### src/rtl/tla_pkg.sv
// Shared types, default widths and helpers for the capture window engine.
package tla_pkg;

  localparam int unsigned CH_NUM_DEF = 2;
  localparam int unsigned ADC_W_DEF  = 14;
  localparam int unsigned LEN_W_DEF  = 32;

  typedef enum logic [1:0] {
    StIdle    = 2'd0,
    StArmed   = 2'd1,
    StCapture = 2'd2,
    StDrain   = 2'd3
  } tla_state_e;

  // Increment v, holding at the all-ones value of a width-bit field.
  function automatic logic [31:0] sat_inc(input logic [31:0] v, input int unsigned width);
    logic [31:0] max_v;
    max_v = (width >= 32) ? 32'hFFFF_FFFF : ((32'd1 << width) - 32'd1);
    return (v >= max_v) ? max_v : v + 32'd1;
  endfunction

endpackage

### src/rtl/tla_fifo_fwft.sv
// First-word-fall-through FIFO: head entry is visible on rd_data_o while not empty.
module tla_fifo_fwft #(
  parameter int unsigned Width = 30,
  parameter int unsigned AddrW = 4
) (
  input  logic             clk_i,
  input  logic             rst_ni,
  input  logic             wr_en_i,
  input  logic [Width-1:0] wr_data_i,
  input  logic             rd_en_i,
  output logic [Width-1:0] rd_data_o,
  output logic             empty_o,
  output logic             full_o
);

  localparam int unsigned Depth = 1 << AddrW;

  logic [Width-1:0] mem_q [Depth];
  logic [AddrW:0]   wptr_q, rptr_q;
  logic             do_wr, do_rd;

  assign empty_o = (wptr_q == rptr_q);
  assign full_o  = (wptr_q[AddrW] != rptr_q[AddrW]) &&
                   (wptr_q[AddrW-1:0] == rptr_q[AddrW-1:0]);
  assign do_rd   = rd_en_i & ~empty_o;
  // A read in the same cycle frees a slot, so a write into a full FIFO still lands.
  assign do_wr   = wr_en_i & (~full_o | do_rd);

  // Pointers; the extra MSB tells full from empty.
  always_ff @(posedge clk_i) begin
    if (!rst_ni) begin
      wptr_q <= '0;
      rptr_q <= '0;
    end else begin
      if (do_wr) wptr_q <= wptr_q + (AddrW + 1)'(1);
      if (do_rd) rptr_q <= rptr_q + (AddrW + 1)'(1);
    end
  end

  // Storage array; contents are don't-care once pointers are reset.
  always_ff @(posedge clk_i) begin
    if (do_wr) mem_q[wptr_q[AddrW-1:0]] <= wr_data_i;
  end

  assign rd_data_o = empty_o ? '0 : mem_q[rptr_q[AddrW-1:0]];

endmodule

### src/rtl/tla_cap_window.sv
// Triggered, decimating multi-channel ADC capture with FWFT output buffer.
module tla_cap_window
  import tla_pkg::*;
#(
  parameter int unsigned CH_NUM  = CH_NUM_DEF,
  parameter int unsigned ADC_W   = ADC_W_DEF,
  parameter int unsigned LEN_W   = LEN_W_DEF,
  parameter int unsigned WD_W    = 3,
  parameter int unsigned FIFO_AW = 4,
  parameter int unsigned DROP_W  = 16
) (
  input  logic                     Gc_clk125,
  input  logic                     Gc_rst,
  input  logic                     Gc_cap_en,
  input  logic                     Gc_cap_mode,
  input  logic [WD_W-1:0]          Gc_cap_wdis,
  input  logic [LEN_W-1:0]         Gc_cap_plus,
  input  logic                     Gc_cap_trig,
  input  logic                     Gc_adc_vld,
  input  logic [CH_NUM*ADC_W-1:0]  Gc_adc_data,
  input  logic [CH_NUM-1:0]        Gc_adc_of,
  output logic                     Gc_capr_rdy,
  output logic                     Gc_cap_busy,
  output logic                     Gc_cap_cmpt,
  output logic [CH_NUM*ADC_W-1:0]  Gc_out_data,
  output logic                     Gc_out_of,
  output logic                     Gc_out_last,
  output logic                     Gc_out_vld,
  input  logic                     Gc_out_rdy,
  output logic [DROP_W-1:0]        Gc_drop_cnt,
  output logic                     Gc_of_sticky
);

  localparam int unsigned DataW = CH_NUM * ADC_W;
  localparam int unsigned FifoW = DataW + 2;
  // Wide enough to count up to 2^(2^WD_W - 1) - 1.
  localparam int unsigned DecW  = (1 << WD_W) - 1;

  tla_state_e        state_q, state_d;
  logic              trig_q;
  logic [WD_W-1:0]   wdis_q, wdis_d;
  logic [LEN_W-1:0]  len_m1_q, len_m1_d;
  logic [LEN_W-1:0]  smp_cnt_q, smp_cnt_d;
  logic [DecW-1:0]   dec_cnt_q, dec_cnt_d;
  logic [DROP_W-1:0] drop_cnt_q, drop_cnt_d;
  logic              of_sticky_q, of_sticky_d;
  logic              capr_rdy_q;
  logic              cmpt_q, cmpt_d;

  logic              trig_edge, rd_hs, sel, wr, drop, is_last;
  logic [DecW-1:0]   dec_max;
  logic              fifo_empty, fifo_full;
  logic [FifoW-1:0]  fifo_wdata, fifo_rdata;

  assign trig_edge  = Gc_cap_trig & ~trig_q;
  assign Gc_out_vld = ~fifo_empty;
  assign rd_hs      = Gc_out_vld & Gc_out_rdy;
  assign dec_max    = ~({DecW{1'b1}} << wdis_q);
  assign sel        = (state_q == StCapture) & Gc_adc_vld & (dec_cnt_q == '0);
  assign wr         = sel & (~fifo_full | rd_hs);
  assign drop       = sel & ~wr;
  assign is_last    = (smp_cnt_q == len_m1_q);
  assign fifo_wdata = {is_last, |Gc_adc_of, Gc_adc_data};

  tla_fifo_fwft #(
    .Width (FifoW),
    .AddrW (FIFO_AW)
  ) u_fifo (
    .clk_i     (Gc_clk125),
    .rst_ni    (Gc_rst),
    .wr_en_i   (wr),
    .wr_data_i (fifo_wdata),
    .rd_en_i   (Gc_out_rdy),
    .rd_data_o (fifo_rdata),
    .empty_o   (fifo_empty),
    .full_o    (fifo_full)
  );

  assign {Gc_out_last, Gc_out_of, Gc_out_data} = fifo_rdata;

  // Next-state logic for the capture FSM, counters and sticky flags.
  always_comb begin
    state_d     = state_q;
    wdis_d      = wdis_q;
    len_m1_d    = len_m1_q;
    smp_cnt_d   = smp_cnt_q;
    dec_cnt_d   = dec_cnt_q;
    drop_cnt_d  = drop_cnt_q;
    of_sticky_d = of_sticky_q;
    cmpt_d      = 1'b0;

    if (drop) drop_cnt_d = DROP_W'(sat_inc(32'(drop_cnt_q), DROP_W));

    unique case (state_q)
      StIdle: begin
        if (Gc_cap_en) state_d = StArmed;
      end
      StArmed: begin
        if (!Gc_cap_en) begin
          state_d = StIdle;
        end else if (trig_edge) begin
          state_d     = StCapture;
          wdis_d      = Gc_cap_wdis;
          // Zero length behaves as a single-sample capture.
          len_m1_d    = (Gc_cap_plus == '0) ? '0 : Gc_cap_plus - LEN_W'(1);
          smp_cnt_d   = '0;
          dec_cnt_d   = '0;
          of_sticky_d = 1'b0;
        end
      end
      StCapture: begin
        if (Gc_adc_vld) dec_cnt_d = (dec_cnt_q == dec_max) ? '0 : dec_cnt_q + DecW'(1);
        if (wr) begin
          smp_cnt_d = smp_cnt_q + LEN_W'(1);
          if (|Gc_adc_of) of_sticky_d = 1'b1;
          if (is_last) state_d = StDrain;
        end
      end
      StDrain: begin
        if (rd_hs && Gc_out_last) begin
          cmpt_d  = 1'b1;
          state_d = (Gc_cap_mode && Gc_cap_en) ? StArmed : StIdle;
        end
      end
      default: state_d = StIdle;
    endcase
  end

  // State and counter registers with synchronous active-low reset.
  always_ff @(posedge Gc_clk125) begin
    if (!Gc_rst) begin
      state_q     <= StIdle;
      trig_q      <= 1'b0;
      wdis_q      <= '0;
      len_m1_q    <= '0;
      smp_cnt_q   <= '0;
      dec_cnt_q   <= '0;
      drop_cnt_q  <= '0;
      of_sticky_q <= 1'b0;
      capr_rdy_q  <= 1'b0;
      cmpt_q      <= 1'b0;
    end else begin
      state_q     <= state_d;
      trig_q      <= Gc_cap_trig;
      wdis_q      <= wdis_d;
      len_m1_q    <= len_m1_d;
      smp_cnt_q   <= smp_cnt_d;
      dec_cnt_q   <= dec_cnt_d;
      drop_cnt_q  <= drop_cnt_d;
      of_sticky_q <= of_sticky_d;
      capr_rdy_q  <= (state_q == StArmed);
      cmpt_q      <= cmpt_d;
    end
  end

  assign Gc_capr_rdy  = capr_rdy_q;
  assign Gc_cap_busy  = (state_q == StCapture) || (state_q == StDrain);
  assign Gc_cap_cmpt  = cmpt_q;
  assign Gc_drop_cnt  = drop_cnt_q;
  assign Gc_of_sticky = of_sticky_q;

endmodule

### config.mk
export PLATFORM = asap7
export DESIGN_NAME = tla_cap_window
export DESIGN_NICKNAME = d
export VERILOG_FILES = /design/src/rtl/tla_pkg.sv /design/src/rtl/tla_fifo_fwft.sv /design/src/rtl/tla_cap_window.sv
export SDC_FILE = /design/constraint.sdc
export NUM_CORES = 1
export LEC_CHECK = 0
export BUFFER_PORTS_ARGS = -buffer_cell BUFx4_ASAP7_75t_R
export CORE_ASPECT_RATIO = 0.8
export CORE_MARGIN = 1.5
export CORE_UTILIZATION = 50
export CORNER = BC
export DETAILED_ROUTE_END_ITERATION = 12
export HOLD_SLACK_MARGIN = 6.0
export PLACE_DENSITY = 0.81
export SYNTH_ARGS = -nofsm -noshare
export SYNTH_HDL_FRONTEND = slang
export SYNTH_SLANG_ARGS = --single-unit
### constraint.sdc
# times in ps, capacitances in fF
create_clock -name Gc_clk125 -period 265 [get_ports Gc_clk125]
set_input_delay 79.5 -clock Gc_clk125 [delete_from_list [all_inputs] [get_ports Gc_clk125]]
set_output_delay 79.5 -clock Gc_clk125 [all_outputs]
set_load 0.5 [all_outputs]
# After elaboration in Yosys (flattened, before gate mapping)
# Memories as Yosys holds them, arrays and structs flattened. A register that Yosys moved wholly into a read port is not among the register bits.
# Index checks and enable logic that the tools add are counted.
word_totals:
  n_memories: 1
  out_inout_bits: 51
  mem_bits_rw: 480
  in_bits: 72
  reg_bits: 106
  word_cells: 96
memory_table:
  columns: ["name", "words", "width", "rd", "rd_ports_with_merged_regs", "write_ports", "line", "text"]
  rows:
  - ["u_fifo.mem_q", 16, 30, 1, 1, 1, "tla_fifo_fwft.sv:18", "logic [Width-1:0] mem_q [Depth];"]
op_classes:
  addsub: 6
  n_eq_ne: 17
  reduce_logical: 15
  n_lt_le_gt_ge: 1
  muxes: 30
  bitwise: 13
  shifts: 1
ops:
  columns: ["cell", "count"]
  rows:
  - ["32-bit two-way mux", 4]
  - ["32-bit case mux with 2 select lines", 1]
  - ["32-bit by 1-bit adder with 32-bit output, second input constant", 1]
  - ["32-bit == test", 1]
  - ["32-bit logical NOT", 1]
  - ["32-bit by 1-bit subtractor with 32-bit output, second input constant", 1]
  - ["30-bit two-way mux", 1]
  - ["7-bit two-way mux", 4]
  - ["16-bit by 1-bit adder with 16-bit output, second input constant", 1]
  - ["16-bit greater-or-equal comparator, second input constant", 1]
  - ["16-bit two-way mux", 1]
  - ["7-bit case mux with 2 select lines", 1]
  - ["2-bit two-way mux", 6]
  - ["2-bit inequality test, second input constant", 6]
  - ["5-bit by 1-bit adder with 5-bit output, second input constant", 2]
  - ["5-bit AND reduction", 2]
  - ["1-bit two-way mux", 8]
  - ["4-bit two-way mux", 2]
  - ["2-bit case mux with 4 select lines", 1]
  - ["4-bit AND reduction", 2]
  - ["7-bit by 1-bit adder with 7-bit output, second input constant", 1]
  - ["1-bit bitwise AND", 7]
  - ["7-bit == test", 1]
  - ["7-bit logical NOT", 1]
  - ["19 further kinds", 26]

# Logic depth before layout (Yosys ltp)
logic_depth:
  word_depth: 8
  ltp_mapped: 10
  ltp_nobuf: 6

# By module
# Synthesis repeated with hierarchy kept, for this count alone.
hier_totals:
  hier_cells: 3364
  hier_area_um2: 425.211
by_module_without_submodules:
  columns: ["mod", "instances", "area_per_inst_um2", "seq_area_each_um2", "cells_per_inst"]
  rows:
  - ["tla_fifo_fwft", 1, 334.655, 144.050, 2659]
  - ["tla_cap_window", 1, 90.556, 27.994, 705]

# Least setup slack after synthesis
# No wires, ideal clock.
synth_path:
  kind: "input-to-reg"
  start: "input port Gc_cap_plus[4]"
  end: "register len_m1_q[18]"
  arrival_ps: 281.2
  cell_stages: 8
  n_path_buf: 3
  setup_slack_ps: -28.1
  path_cell_list: "OR5x1 > OR4x1 > BUFx2 > OR4x1 > OAI21x1 > BUFx3 > BUFx3 > OAI22x1"
synth_via:
  elab_chain_len: 2
  elab_cells_between_ends: 3
synth_rtl:
  columns: ["element", "line", "text"]
  rows:
  - ["start: declaration", "tla_cap_window.sv:17", "input logic [LEN_W-1:0] Gc_cap_plus,"]
  - ["32-bit by 1-bit subtractor with 32-bit output or 32-bit logical NOT (tied branches)", "tla_cap_window.sv:105", "len_m1_d = (Gc_cap_plus == '0) ? '0 : Gc_cap_plus - LEN_W'(1);"]
  - ["32-bit two-way mux *", "tla_cap_window.sv:105", null]
  - ["end signal: assignment", "tla_cap_window.sv:146", "len_m1_q <= len_m1_d;"]
  - ["end: declaration", "tla_cap_window.sv:42", "logic [LEN_W-1:0] len_m1_q, len_m1_d;"]
# Mark *: on every way between the ends. The rest lies on a longest branch, timed or not.
# A chain may end at the register's enable or synchronous reset.

==> flow_summary_export.csv <==
group,metric,value,unit
routing,wl,9487,µm
floorplanning,start_util,50.79,%
sta,worstMarginPinSlew,95.67,ps
grt,grt_pass1_vias,25570,
floorplanning,rows,95,
floorplanning,die-area,1030,µm²
critical_path,cp.arrival,315,ps
placement,io_buffers,122,
placement,dpl.hpwl,5715,µm
clock_tree,hold_buffers,0,
layout,synthToLayoutAreaGrowth,14.22,%
yosys,syn-num-nets,3360,
layout,diodes,0,
yosys,ys_ff_latch,590,
sta,period_share,148.8,%
sta,max_freq,2537,MHz
power_and_ir_drop,clock_power_share,39.2,%
critical_path,worst-path-buf-inv,3,
sta,hold_ws,18.04,ps
grt,grt_max_degree,47,
sta,finalCriticalPeriod,394.2,ps
outcome,status,"complete, but fails checks",
power_and_ir_drop,peakVddDrop,8.173,mV
routing,drc_errors,0,
routing,viasPerCell,8.010,
grt,grt_pass1_wl,13210,µm
routing,wl_per_cell,2.529,µm
floorplanning,die_h,29.01,µm
critical_path,max_stage_delay,50,ps
sta,finalSetupViolCount,185,
layout,fillers,3791,
critical_path,critPathKind,"reg -> out",
layout,final_cell_mix,"NAND2x1, DFFHQNx1, OA21x2",
layout,final_common_cell,"NAND2x1",
clock_tree,cts_root_buffer,"BUFx8",
critical_path,cp-start-kind,"flop",
clock_tree,cts_buffer_depth,3,
yosys,syn_area_per_cell,0.1286,µm²
power_and_ir_drop,internal_power,5459,µW
layout,fin_area,482.9,µm²
critical_path,crit_family,"compound AO/OA/AOI/OAI gates",
floorplanning,core-area,832.4,µm²
critical_path,crit_required,186,ps
power_and_ir_drop,seqPwrFrac,50.3,%
sta,finClkSkew,7.602,ps
clock_tree,cts.sinks,590,
yosys,synth_cells,3288,
placement,place.gp.congestion,0.5570,
grt,grt_usage,9.629,%
power_and_ir_drop,netSwitchingFraction,22.88,%
critical_path,crit_path_max_fanout,46,
critical_path,critPathCaptureType,"primary output",
outcome,violations,"setup timing",
placement,post_dp_cell_area,447.7,µm²
critical_path,crit_path_top_delay_cell,"OA211x2",
routing,drt_iter0_markers,713,
power_and_ir_drop,p_leak,0.4076,µW
layout,nNetsFinal,3561,
layout,drive_above_1_share,43.44,%
hold_path,min_path_type,"in -> reg",
power_and_ir_drop,p_switching,1620,µW
sta,rsz0062_at_grt,"true",
floorplanning,boundaryPins,123,
yosys,dominantRegCellSynth,"DFFHQNx1",
flow_run,maxCapViolations,0,
yosys,yosysWarningCount,1,
clock_tree,clkTransAtPathRegs,15,ps
clock_tree,clock_latency,80,ps
power_and_ir_drop,comb_power_share,10.6,%
clock_tree,htree_num_levels,1,
critical_path,path_cells,"INVx2, BUFx6f, OA211x2, OR3x1, AND3x1, OA21x2, BUFx4",
yosys,synthArstFlopShare,0,%
yosys,netlist_area,422.8,µm²
placement,dpl_worst_slack,-40.43,ps
sta,slew_headroom,70.10,%
clock_tree,cts_tree,"done",
yosys,ys_types,37,
sta,hold_viol_final,0,
routing,ant_nets,0,
floorplanning,dieWidth,35.51,µm
sta,drv_slew,0,
yosys,ys_seq_area_share,40.70,%
sta,setup_slack,-129.2,ps
routing,vias,30050,
power_and_ir_drop,power_density,14660,nW/µm²
grt,gr-total-overflow,0,
routing,firstDrtPassIters,4,
clock_tree,cts_made_buffers,30,
## power groups by stage
stage / combinational, µW / clock [µW] / sequential (µW)
detailed placement: 709 / 0 / 3680
global route: 775 / 2870 / 3560
CTS: 726 / 2770 / 3560
floorplan: 556 / 0 / 3670
global placement: 704 / 0 / 3680
finish: 749 / 2770 / 3560
## through the flow
stage / TNS [ps] / utilization, % / power, µW / std cells
floorplan: -1658 / - / 4231 / 3288
global placement: -17250 / 53.78 / 4383 / 3597
detailed placement: -17896 / 53.78 / 4389 / 3597
CTS: -3329 / 56.03 / 7061 / 3662
global route: -5933 / 58.01 / 7198 / 3751
finish: -4211 / 58.01 / 7079 / 3751
## state kept, by name, summed over array words and instances (netlist names), named ones only
signal,cells
u_fifo.mem_q,480
len_m1_q,32
smp_cnt_q,32
Gc_drop_cnt,16
dec_cnt_q,7
u_fifo.rptr_q,5
u_fifo.wptr_q,5
wdis_q,3
state_q,2
Gc_cap_cmpt,1
Gc_capr_rdy,1
Gc_of_sticky,1
trig_q,1
## synthesized netlist by cell type (all sizes together) (2+ instances only)
cell type	number	share of area [%]
OR3	163	3.4
OR5	32	0.88
OA22	3	0.10
NOR2	14	0.29
AND4	11	0.27
OA211	260	7.2
OR2	22	0.46
DFFHQN	590	41
OAI22	20	0.69
BUF	279	5.8
OA31	2	0.10
AOI211	5	0.21
NAND2	723	15
OA21	514	12
AND2	32	0.66
OR4	37	0.89
INV	299	3.1
AND3	97	2.0
AOI21	25	0.69
AO211	4	0.22
XOR2	57	2.2
AO221	3	0.10
AO21	27	0.56
XNOR2	18	0.68
OAI21	45	1.2
## layer usage
layer / up-vias / GRT usage (%) / wire length, µm
M7: - / 0 / 0
M6: 0 / 0 / 10
M5: 8 / 1.322 / 219
M4: 203 / 1.658 / 1213
M3: 2027 / 19.17 / 4503
M2: 16430 / 24.61 / 3541
M1: 11380 / - / -
## worst register-to-register path, delay by kind of cell, from the launching register on
| kind | cells | stage delay (ps) |
|---|---|---|
| AND/OR/NAND/NOR | 4 | 137 |
| AO/OA/AOI/OAI | 2 | 35 |
| flip-flops | 1 | 41 |
| buffers and inverters | 2 | 54 |
## final timing paths
check	startpoint	end	slack [ps]	depth (start not counted)
setup / recovery	flop	Gc_out_data[8]	-129	7
hold / removal	Gc_cap_trig	trig_q	18	2
setup reg to reg	dec_cnt_q[5]	u_fifo.mem_q[12][7]	-13	8
hold reg to reg	u_fifo.mem_q[15][29]	u_fifo.mem_q[15][29]	36	1
## cell type report
class	instances	area, µm²	area share [%]
clock buffer	49	14.03	2.905
clock inverter	7	1.196	0.2476
inverter	299	13.12	2.718
multi-input combinational	2120	218.7	45.30
sequential	590	172.1	35.64
tap	238	6.940	1.437
timing repair buffer	448	56.73	11.75
## cells by family (layout without fill, tap and decap cells)
group	Yosys count	in the layout	synth area share, %
AO/OA/AOI/OAI	911	911	23.63
XOR/XNOR	75	75	2.845
flip-flops	590	590	40.70
buffers and inverters	578	803	8.891
AND/OR/NAND/NOR	1134	1134	23.94
## timing repair
| item | in CTS | in global routing |
|---|---|---|
| setup buffers | 5 | 49 |
| gates cloned | 4 | 40 |
| resized for setup | 40 | 139 |
| endpoints found under the setup margin | 31 | 187 |
| pin swaps | 4 | 17 |
(Power assumes the default switching activity.)
